**config.mk**
```make
export PLATFORM = asap7
export DESIGN_NAME = ddr_cmd_scheduler
export DESIGN_NICKNAME = d
export VERILOG_FILES = /design/src/rtl/ddr_sched_pkg.sv /design/src/rtl/ddr_bank_timer.sv /design/src/rtl/ddr_cmd_scheduler.sv
export SDC_FILE = /design/constraint.sdc
export NUM_CORES = 1
export LEC_CHECK = 0
export ABC_AREA = 0
export BUFFER_PORTS_ARGS = -buffer_cell BUFx4_ASAP7_75t_R
export CORE_ASPECT_RATIO = 2
export CORE_MARGIN = 3
export CORE_UTILIZATION = 35
export CORNER = TC
export CTS_CLUSTER_DIAMETER = 20
export DETAILED_ROUTE_END_ITERATION = 8
export SYNTH_ARGS = -nofsm -noshare
export SYNTH_HDL_FRONTEND = slang
export SYNTH_SLANG_ARGS = --single-unit
```
**constraint.sdc**
```tcl
# times in ps, capacitances in fF
create_clock -name ck_t -period 685 [get_ports ck_t]
set_input_delay 34.25 -clock ck_t [delete_from_list [all_inputs] [get_ports ck_t]]
set_output_delay 34.25 -clock ck_t [all_outputs]
set_load 2 [all_outputs]
```
**src/rtl/ddr_sched_pkg.sv**
```systemverilog
// Shared definitions for the DDR3 command scheduler: request command codes,
// FSM states, command-pin encodings, error codes and default timings.
package ddr_sched_pkg;

   typedef enum logic [2:0] {
      CMD_NOP = 3'd0,
      CMD_ACT = 3'd1,
      CMD_RD  = 3'd2,
      CMD_WR  = 3'd3,
      CMD_PRE = 3'd4,
      CMD_REF = 3'd5
   } command_e;

   typedef enum logic [1:0] {
      ST_INIT    = 2'd0,
      ST_IDLE    = 2'd1,
      ST_REFRESH = 2'd2
   } sched_state_e;

   // {cs_n, ras_n, cas_n, we_n}
   localparam logic [3:0] PIN_DES = 4'b1111;
   localparam logic [3:0] PIN_NOP = 4'b0111;
   localparam logic [3:0] PIN_ACT = 4'b0011;
   localparam logic [3:0] PIN_RD  = 4'b0101;
   localparam logic [3:0] PIN_WR  = 4'b0100;
   localparam logic [3:0] PIN_PRE = 4'b0010;
   localparam logic [3:0] PIN_REF = 4'b0001;

   localparam logic [1:0] ERR_NONE      = 2'd0;
   localparam logic [1:0] ERR_RW_CLOSED = 2'd1;
   localparam logic [1:0] ERR_ACT_OPEN  = 2'd2;
   localparam logic [1:0] ERR_REF_OPEN  = 2'd3;

   localparam int DEF_T_RCD         = 4;
   localparam int DEF_T_RP          = 4;
   localparam int DEF_T_RFC         = 20;
   localparam int DEF_T_CCD         = 4;
   localparam int DEF_INIT_CYCLES   = 16;
   localparam int DEF_MEM_BA_WIDTH  = 3;
   localparam int DEF_MEM_ROW_WIDTH = 14;

   function automatic int max_int(input int x, input int y);
      return (x > y) ? x : y;
   endfunction

endpackage

```
**src/rtl/ddr_bank_timer.sv**
```systemverilog
// Per-bank state: open flag plus a saturating down-counter that holds off
// further commands to the bank after ACT (tRCD) or PRE (tRP).
module ddr_bank_timer #(
   parameter int CNT_W = 3,
   parameter int T_RCD = 4,
   parameter int T_RP  = 4
) (
   input  logic clk_i,
   input  logic reset_i,
   input  logic act_i,
   input  logic pre_i,
   output logic open_o,
   output logic busy_o
);

   logic             open_q;
   logic [CNT_W-1:0] cnt_q;

   // Reload on issue wins over the per-cycle decrement.
   always_ff @(posedge clk_i) begin
      if (reset_i) begin
         open_q <= 1'b0;
         cnt_q  <= '0;
      end else if (act_i) begin
         open_q <= 1'b1;
         cnt_q  <= CNT_W'(T_RCD - 1);
      end else if (pre_i) begin
         open_q <= 1'b0;
         cnt_q  <= CNT_W'(T_RP - 1);
      end else if (cnt_q != '0) begin
         cnt_q <= cnt_q - 1'b1;
      end
   end

   assign open_o = open_q;
   assign busy_o = (cnt_q != '0);

endmodule

```
**src/rtl/ddr_cmd_scheduler.sv**
```systemverilog
// DDR3 command scheduler: accepts one request per cycle through a
// valid/ready port, enforces tRCD/tRP/tCCD/tRFC and the power-up hold,
// and drives the command pins one cycle after transfer.
// Handshake: a request transfers on a rising edge where req_valid and
// req_ready are both high; the requester holds cmd/ba/addr stable until then.
// Optional ODT control is compiled in with the DDR_ODT_CTRL_EN macro.
module ddr_cmd_scheduler
   import ddr_sched_pkg::*;
#(
   parameter int T_RCD         = DEF_T_RCD,
   parameter int T_RP          = DEF_T_RP,
   parameter int T_RFC         = DEF_T_RFC,
   parameter int T_CCD         = DEF_T_CCD,
   parameter int INIT_CYCLES   = DEF_INIT_CYCLES,
   parameter int MEM_BA_WIDTH  = DEF_MEM_BA_WIDTH,
   parameter int MEM_ROW_WIDTH = DEF_MEM_ROW_WIDTH
) (
   input  logic                     ck_t,
   input  logic                     reset,
   input  logic                     req_valid,
   output logic                     req_ready,
   input  logic [2:0]               req_cmd,
   input  logic [MEM_BA_WIDTH-1:0]  req_ba,
   input  logic [MEM_ROW_WIDTH-1:0] req_addr,
   output logic                     cke,
   output logic                     cs_n,
   output logic                     ras_n,
   output logic                     cas_n,
   output logic                     we_n,
   output logic [MEM_BA_WIDTH-1:0]  ba,
   output logic [MEM_ROW_WIDTH-1:0] a,
   output logic                     odt,
   output logic                     err_valid,
   output logic [1:0]               err_code,
   output logic [1:0]               dbg_state_o
);

   localparam int NUM_BANKS  = 1 << MEM_BA_WIDTH;
   localparam int BANK_CNT_W = $clog2(max_int(T_RCD, T_RP)) + 1;
   localparam int CNT_W      = $clog2(max_int(INIT_CYCLES, T_RFC)) + 1;
   localparam int CCD_W      = $clog2(T_CCD) + 1;

   sched_state_e             state_q, state_d;
   logic [CNT_W-1:0]         cnt_q, cnt_d;
   logic [CCD_W-1:0]         ccd_q, ccd_d;
   logic [3:0]               pins_q, pins_d;
   logic [MEM_ROW_WIDTH-1:0] a_q, a_d;
   logic [MEM_BA_WIDTH-1:0]  ba_q, ba_d;
   logic                     err_valid_q, err_valid_d;
   logic [1:0]               err_code_q, err_code_d;

   logic [NUM_BANKS-1:0]     bank_open, bank_busy;
   logic [NUM_BANKS-1:0]     act_vec, pre_vec;
   command_e                 cmd;
   logic                     fire;
   logic                     issue_act, issue_pre, issue_rd, issue_wr, issue_ref;

   assign cmd = command_e'(req_cmd);

   for (genvar g = 0; g < NUM_BANKS; g++) begin : g_bank
      ddr_bank_timer #(
         .CNT_W (BANK_CNT_W),
         .T_RCD (T_RCD),
         .T_RP  (T_RP)
      ) u_timer (
         .clk_i   (ck_t),
         .reset_i (reset),
         .act_i   (act_vec[g]),
         .pre_i   (pre_vec[g]),
         .open_o  (bank_open[g]),
         .busy_o  (bank_busy[g])
      );
   end

   // Ready depends on the addressed bank's timer, the tCCD window and, for
   // REF, on every bank having finished its tRCD/tRP wait.
   always_comb begin
      req_ready = 1'b0;
      if (!reset && state_q == ST_IDLE) begin
         case (cmd)
            CMD_ACT, CMD_PRE: req_ready = !bank_busy[req_ba];
            CMD_RD, CMD_WR:   req_ready = !bank_busy[req_ba] && (ccd_q == '0);
            CMD_REF:          req_ready = !(|bank_busy);
            default:          req_ready = 1'b1;
         endcase
      end
   end

   // Classify a transferred request as issued or illegal.
   always_comb begin
      fire        = req_valid && req_ready;
      issue_act   = 1'b0;
      issue_pre   = 1'b0;
      issue_rd    = 1'b0;
      issue_wr    = 1'b0;
      issue_ref   = 1'b0;
      err_valid_d = 1'b0;
      err_code_d  = ERR_NONE;
      act_vec     = '0;
      pre_vec     = '0;
      if (fire) begin
         case (cmd)
            CMD_ACT: begin
               if (bank_open[req_ba]) begin
                  err_valid_d = 1'b1;
                  err_code_d  = ERR_ACT_OPEN;
               end else begin
                  issue_act       = 1'b1;
                  act_vec[req_ba] = 1'b1;
               end
            end
            CMD_RD, CMD_WR: begin
               if (!bank_open[req_ba]) begin
                  err_valid_d = 1'b1;
                  err_code_d  = ERR_RW_CLOSED;
               end else if (cmd == CMD_RD) begin
                  issue_rd = 1'b1;
               end else begin
                  issue_wr = 1'b1;
               end
            end
            CMD_PRE: begin
               issue_pre       = 1'b1;
               pre_vec[req_ba] = 1'b1;
            end
            CMD_REF: begin
               if (|bank_open) begin
                  err_valid_d = 1'b1;
                  err_code_d  = ERR_REF_OPEN;
               end else begin
                  issue_ref = 1'b1;
               end
            end
            default: ;
         endcase
      end
   end

   // FSM next state: power-up hold, idle, refresh blackout.
   always_comb begin
      state_d = state_q;
      cnt_d   = cnt_q;
      case (state_q)
         ST_INIT: begin
            if (cnt_q == CNT_W'(INIT_CYCLES - 1)) begin
               state_d = ST_IDLE;
               cnt_d   = '0;
            end else begin
               cnt_d = cnt_q + 1'b1;
            end
         end
         ST_IDLE: begin
            if (issue_ref) begin
               state_d = ST_REFRESH;
               cnt_d   = '0;
            end
         end
         ST_REFRESH: begin
            if (cnt_q == CNT_W'(T_RFC - 1)) begin
               state_d = ST_IDLE;
               cnt_d   = '0;
            end else begin
               cnt_d = cnt_q + 1'b1;
            end
         end
         default: begin
            state_d = ST_INIT;
            cnt_d   = '0;
         end
      endcase
   end

   // Next pin values; idle cycles drive NOP (deselect during INIT) and keep a/ba.
   always_comb begin
      pins_d = (state_d == ST_INIT) ? PIN_DES : PIN_NOP;
      a_d    = a_q;
      ba_d   = ba_q;
      ccd_d  = (ccd_q != '0) ? ccd_q - 1'b1 : ccd_q;
      if (issue_act) begin
         pins_d = PIN_ACT;
         a_d    = req_addr;
         ba_d   = req_ba;
      end else if (issue_rd || issue_wr) begin
         pins_d = issue_rd ? PIN_RD : PIN_WR;
         a_d    = req_addr;
         ba_d   = req_ba;
         ccd_d  = CCD_W'(T_CCD - 1);
      end else if (issue_pre) begin
         pins_d = PIN_PRE;
         a_d    = req_addr;
         a_d[10] = 1'b0;
         ba_d   = req_ba;
      end else if (issue_ref) begin
         pins_d = PIN_REF;
      end
   end

   // State and output registers.
   always_ff @(posedge ck_t) begin
      if (reset) begin
         state_q     <= ST_INIT;
         cnt_q       <= '0;
         ccd_q       <= '0;
         pins_q      <= PIN_DES;
         a_q         <= '0;
         ba_q        <= '0;
         err_valid_q <= 1'b0;
         err_code_q  <= ERR_NONE;
      end else begin
         state_q     <= state_d;
         cnt_q       <= cnt_d;
         ccd_q       <= ccd_d;
         pins_q      <= pins_d;
         a_q         <= a_d;
         ba_q        <= ba_d;
         err_valid_q <= err_valid_d;
         err_code_q  <= err_code_d;
      end
   end

`ifdef DDR_ODT_CTRL_EN
   // WR issue cycle plus four more; a later WR reloads the window.
   localparam logic [2:0] ODT_LOAD = 3'd5;
   logic [2:0] odt_cnt_q, odt_cnt_d;

   // ODT window counter next value.
   always_comb begin
      odt_cnt_d = odt_cnt_q;
      if (issue_wr) begin
         odt_cnt_d = ODT_LOAD;
      end else if (odt_cnt_q != 3'd0) begin
         odt_cnt_d = odt_cnt_q - 3'd1;
      end
   end

   // ODT window counter register.
   always_ff @(posedge ck_t) begin
      if (reset) begin
         odt_cnt_q <= 3'd0;
      end else begin
         odt_cnt_q <= odt_cnt_d;
      end
   end

   assign odt = (odt_cnt_q != 3'd0);
`else
   assign odt = 1'b0;
`endif

   assign cke         = (state_q != ST_INIT);
   assign {cs_n, ras_n, cas_n, we_n} = pins_q;
   assign a           = a_q;
   assign ba          = ba_q;
   assign err_valid   = err_valid_q;
   assign err_code    = err_code_q;
   assign dbg_state_o = state_q;

endmodule

```
==> results.md, run 1 <==
* Die height at 22.9 um
* Synth area leaders: DFFHQNx1 39%, OA211x2 5.2%, AOI211x1 4.9%
* Crit share post-route at between 50 and 60%
* Detailed Routing Iterations Pass 1 at 3
* Slowest stage delay, CP at ~86 ps
* Routed wire length at between 1000 and 1500 um
* Relative slew slack at between 60% and 70%
* Rows at roughly 60
* Slew of the pin with the lowest slew margin at about 110 ps
* Yosys Warn Count at 1
* First-pass GRT wire length at 1760 um
* Area of the die at 330 um2
* Crit path max fanout at 11
* # IOs at 52
* Die X at ~14 um
* Crit end category: output port
* Most used cell, CP: AND3x1
* Synthesized instance count at ~390
* CP cell instances: INVx4 -> AND3x1 -> AND3x1 -> OA31x2 -> NOR2x2 -> INVx1 -> BUFx4
* Register bit total from synthesis at 67
* Max_cap viols at 0
* DRC violations left at 0
* Fin nets at around 450
* CP required at roughly 650 ps
* Diodes inserted at 0
* Number of port buffers at 50
* Clock-pin slew on the worst setup and hold paths at around 25 ps
* Mean Syn Cell Area at between 0.1 and 0.15 um2
* Final GP Congestion at roughly 0.56
* Hold crit path type: input pin to flop
* Iteration-0 DRC count of the detailed router at 74
* Worst setup SP type: flop
* RSZ-0062 raised after global routing: no
* Most frequent cell after synthesis: DFFHQNx1
* CTS root buf: BUFx4
* Leak at around 57 nW
* Starting density of the core at between 30% and 40%
* Total negative slack at 0 ps
* Routed Antenna Nets at 0
* Area share of the largest cell type after synthesis at approximately 39%
* Slew Limit Fails at 0
* Total number of vias at approximately 3500
* Setup Skew at 4.52 ps
* Final core occ at a little over two fifths
* Total track usage at 4.12%
* # resized after CTS at 0
* Peak VDD IR at 1.30 mV
* Total power at ~250 uW
* Worst skew pair latency at about 64 ps
* Worst EP arrival at about 360 ps
* Post-DP HPWL at 897 um
* Wire per inst at slightly above 2 um
* Critical path class: flop to output port
* Total grt overflow at 0
* CTS Buf Count at 9
* Most used flip-flop cell after synthesis: DFFHQNx1
* CP max-delay cell: DFFHQNx1
* Clk sinks at 67
* Setup Buffers After CTS at 0
* CTS Buffer Depth at 2
* Vias in the first global route at roughly 3400
* Share of post-route cells with drive strength above 1 at about a third
* Pwr dens at about 4300 mW/mm2
* Htree depth at 3
* Sequential area share after synthesis at 39.3%
* Syn Std Cell Area at between 40 and 50 um2
* Fin crit period at slightly below 400 ps
* CTS tree: done
* Synth unique cells at 35
* Mapped Nets at 408
* Hold-fix buffers, CTS at 0
* Synthesis-to-layout area growth at 18.1%
* Leading area contributor after synthesis: DFFHQNx1
* FMAX at 2520 MHz
* Fin. Hold Viols at 0
* Vias per cell at between 6 and 7
* Final Setup Violations at 0
* Async set-reset flop share out of synthesis at 0%
* Status: finished clean
* Largest net degree at the start of global routing at 40
* Post-synth top cells: 67 x DFFHQNx1, 56 x INVx1, 26 x AO21x1
* Core Region at approximately 140 um2
placed cells by master, fill, tap and decap left out, types with 2 or more instances in the layout:
master and instances:
NAND2x1 20, BUFx4 59, AND4x1 7, AOI21x1 13
BUFx24 2, OA211x2 22, AND2x2 19, INVx1 56
OR4x2 7, INVx3 2, OR2x2 3, AND5x1 4
AO21x1 26, XOR2x2 6, AOI211x1 14, DFFHQNx1 67
OAI21x1 8, AND3x1 20, OA21x2 10, NOR2x1 17
OR3x1 17, AND3x2 3, AO32x1 11, OR4x1 4
cell families (layout without fill, tap and decap cells):
| logic type | Yosys count | count (layout) | share of synthesized area [%] |
|---|---|---|---|
| compound gates | 109 | 109 | 26.0 |
| xor+xnor | 6 | 6 | 1.94 |
| buf+inv | 78 | 124 | 9.38 |
| flops | 67 | 67 | 39.3 |
| other cells | 1 | 1 | 0.0880 |
| simple gates | 124 | 124 | 23.3 |
flip-flops by register name, indices dropped and copies added, names as in the netlist:
| name | cells |
|---|---|
| g_bank.u_timer.cnt_q | 24 |
| pins_q | 4 |
| cnt_q | 6 |
| err_valid | 1 |
| ccd_q | 3 |
| err_code | 2 |
| dbg_state_o | 2 |
| a | 14 |
| ba | 3 |
| g_bank.u_timer.open_o | 8 |
worst paths after layout:
path                              start                          to  slack, ps  cells after the start
min                        req_addr[11]                       a[11]          6                      2
min reg2reg  g_bank[7].u_timer.cnt_q[2]  g_bank[7].u_timer.cnt_q[2]         52                      1
max reg2reg  g_bank[5].u_timer.cnt_q[0]                        a[4]        307                      7
max                      dbg_state_o[0]                   req_ready        289                      7
worst max-delay path, delay by kind of cell (launching register included):
kind / cells / cell delay (ps)
buffers and inverters: 3 / 81
AO/OA/AOI/OAI: 1 / 34
flip-flops: 1 / 86
AND/OR/NAND/NOR: 3 / 95
layout make-up:
class / count / area (um2)
fill: 723 / 79.2
multi-input combinational: 239 / 25.5
sequential: 67 / 19.5
timing repair buffer: 51 / 5.19
tap: 122 / 3.56
inverter: 57 / 2.54
clock buffer: 13 / 2.11
clock inverter: 3 / 0.248
tie: 1 / 0.0437
where the power goes:
group          internal, mW  leakage (nW)  switching [mW]
Clock                0.0633          3.23          0.0444
Combinational        0.0114          38.7          0.0136
Sequential            0.118          14.7         0.00248
Total                 0.193          56.6          0.0605
stage by stage:
step	instances	area [um2]	setup slack, ps	hold WS, ps
2_1_floorplan	385	49.7	353	49.0
6_report	553	58.7	289	6.22
3_5_place_dp	537	56.3	302	51.5
4_1_cts	553	58.7	287	4.81
5_1_grt	553	58.7	273	1.06
3_3_place_gp	537	56.3	306	50.8
layer usage:
| layer | vias to the layer above | routed length, um | global-route usage [%] |
|---|---|---|---|
| M1 | 1421 | - | - |
| M4 | 32 | 77 | 1.29 |
| M3 | 139 | 599 | 9.04 |
| M7 | - | 0 | 0 |
| M6 | 0 | 0 | 0 |
| M2 | 1873 | 396 | 7.66 |
| M5 | 0 | 50 | 1.89 |
Note: power is estimated with default switching activity, not from simulation.
==> run 2, diff against run 1 <==
- clock period: 685 -> 415 ps (I/O delays scaled with it)
==> results.md, run 2 (synthesis results as in run 1) <==
* Status: finished clean
* Total grt overflow at 0 (unchanged)
* Clock-pin slew on the worst setup and hold paths at 21 ps (-4 ps)
* Clk sinks at 67 (unchanged)
* Worst skew pair latency at 62 ps (about the same)
* Max reg flops at 24 (unchanged)
* CTS Buf Count at 9 (unchanged)
* RSZ-0062 raised after global routing: no
* Die X at 14.4 um (unchanged)
* Pre-CTS setup slack at 62.9 ps (-239 ps)
* Seq. cell area at 19.5 um2 (unchanged)
* First-pass GRT wire length at 1790 um (+1.8%)
* Pwr dens at 6550 mW/mm2 (+52%)
* Htree depth at 3 (unchanged)
* Most frequent cells in the layout: 67 x DFFHQNx1, 59 x BUFx4, 56 x INVx1
* CP required at 394 ps (-257 ps)
* Top reg by flops: g_bank.u_timer.cnt_q
* Final Setup Violations at 0 (unchanged)
* Core Region at 138 um2 (unchanged)
* Setup Skew at 3.99 ps (-0.524 ps)
* Smallest hold slack at 8.22 ps (+2.00 ps)
* Total negative slack at 0 ps (unchanged)
* Worst EP arrival at 362 ps (about the same)
* Slew of the pin with the lowest slew margin at 124 ps (+17.8 ps)
* Largest net degree at the start of global routing at 40 (unchanged)
* Wire per inst at 2.00 um (-1.7%)
* CTS root buf: BUFx4
* Crit path max fanout at 11 (unchanged)
* Detailed Routing Iterations Pass 1 at 4 (+1)
* DRC violations left at 0 (unchanged)
* Diodes inserted at 0 (unchanged)
* Worst R2R Setup Slack at 62 ps (-244 ps)
* Worst setup SP type: flop
* Relative slew slack at 61.1% (-5.6 points)
* Post-Layout Cell Count at 569 (+2.9%)
* # resized after CTS at 0 (unchanged)
* # IOs at 52 (unchanged)
* Fin worst setup slack at 32.7 ps (-256 ps)
* Post-DP HPWL at 911 um (+1.7%)
* Cell area after layout at 59.5 um2 (+1.4%)
* Routed wire length at 1140 um (+1.2%)
* Routed Antenna Nets at 0 (unchanged)
* Leak at 57.1 nW (+0.94%)
* CTS tree: done
* Slew Limit Fails at 0 (unchanged)
* Final GP Congestion at 0.557 (-0.92%)
* Fin crit period at 382 ps
* FMAX at between 2000 and 3000 MHz
* Total power at 390 uW (+54%)
* Synthesis-to-layout area growth at 19.7%
* Vias per cell at 6.28 (+0.16%)
* Final core occ at 43.2% (+0.58 points)
* Crit end category: output port
* Number of port buffers at 50 (unchanged)
* Vias in the first global route at 3525 (+4.8%)
* Max_cap viols at 0 (unchanged)
* Die height at 22.9 um (unchanged)
* CTS Buffer Depth at 2 (unchanged)
* Fin nets at 467 (+4.0%)
* Iteration-0 DRC count of the detailed router at 52 (-30%)
* Multi-input logic area at 25.5 um2 (unchanged)
* Critical path class: flop to output port
* Crit share post-route at 92.1%
* Hold crit path type: input pin to flop
* Fin. Hold Viols at 0 (unchanged)
* Rows at 61 (unchanged)
* Total number of vias at 3571 (+3.1%)
* Peak VDD IR at 2.15 mV (+65%)
* Share of post-route cells with drive strength above 1 at 35.8% (+2.4 points)
* Total track usage at 4.19% (+0.062 points)
* Commonest non-fill, non-tap cell in the layout: DFFHQNx1
* Fillers at 716 (-0.97%)
* Starting density of the core at 36.1% (unchanged)
* Post-DP Area at 56.5 um2 (+0.31%)
* Area of the die at 330 um2 (unchanged)
* Placed Cells at 539 (+0.37%)
-- run 2: changes by cell type in the layout (fill, tap and decap cells not counted), sizes merged --
cell and change:
INV -3, BUF +19
-- run 2: worst max-delay path, cell delays in order, from the launching register on --
cell and delay (ps):
DFFHQNx1 68, AND3x2 46, AND5x1 44, AND4x1 31, AO21x2 23, NOR2x2 25
INVx1 26, BUFx4 32
-- run 2: repair_timing --
action,4_1_cts,5_1_grt
hold buffers,16,0
hold endpoints to repair,15,0
setup buffers,0,0
-- run 2: cell type report --
type	instances	share of cell area [%]
clock buffer	14	3.06
sequential	67	32.8
tie	1	0.0735
inverter	57	4.26
multi-input combinational	239	42.8
tap	122	5.98
timing repair buffer	69	11.0
-- run 2: routing by layer --
| metal | wire (um) | vias up | GRT usage, % |
|---|---|---|---|
| M7 | 0 | - | 0 |
| M6 | 0 | 0 | 0 |
| M5 | 41 | 0 | 1.69 |
| M4 | 86 | 34 | 1.51 |
| M3 | 619 | 163 | 9.39 |
| M2 | 389 | 1919 | 7.55 |
| M1 | - | 1455 | - |
-- run 2: path summary, 6_finish.rpt --
| path | start | to | cells past startpoint |
|---|---|---|---|
| setup / recovery | g_bank[1].u_timer.cnt_q[0] | req_ready | 7 |
| hold / removal | req_valid | pins_q[1] | 3 |
| setup reg to reg | g_bank[1].u_timer.cnt_q[0] | a[4] | 7 |
| hold reg to reg | g_bank[5].u_timer.cnt_q[2] | g_bank[5].u_timer.cnt_q[2] | 1 |
-- run 2: where the power goes --
part | switching [mW] | internal, mW | total, mW | leakage, nW
Sequential | 0.00407 | 0.195 | 0.199 | 14.7
Clock | 0.0655 | 0.0803 | 0.146 | 2.34
Combinational | 0.0234 | 0.0209 | 0.0443 | 40.1
Total | 0.0929 | 0.297 | 0.390 | 57.1
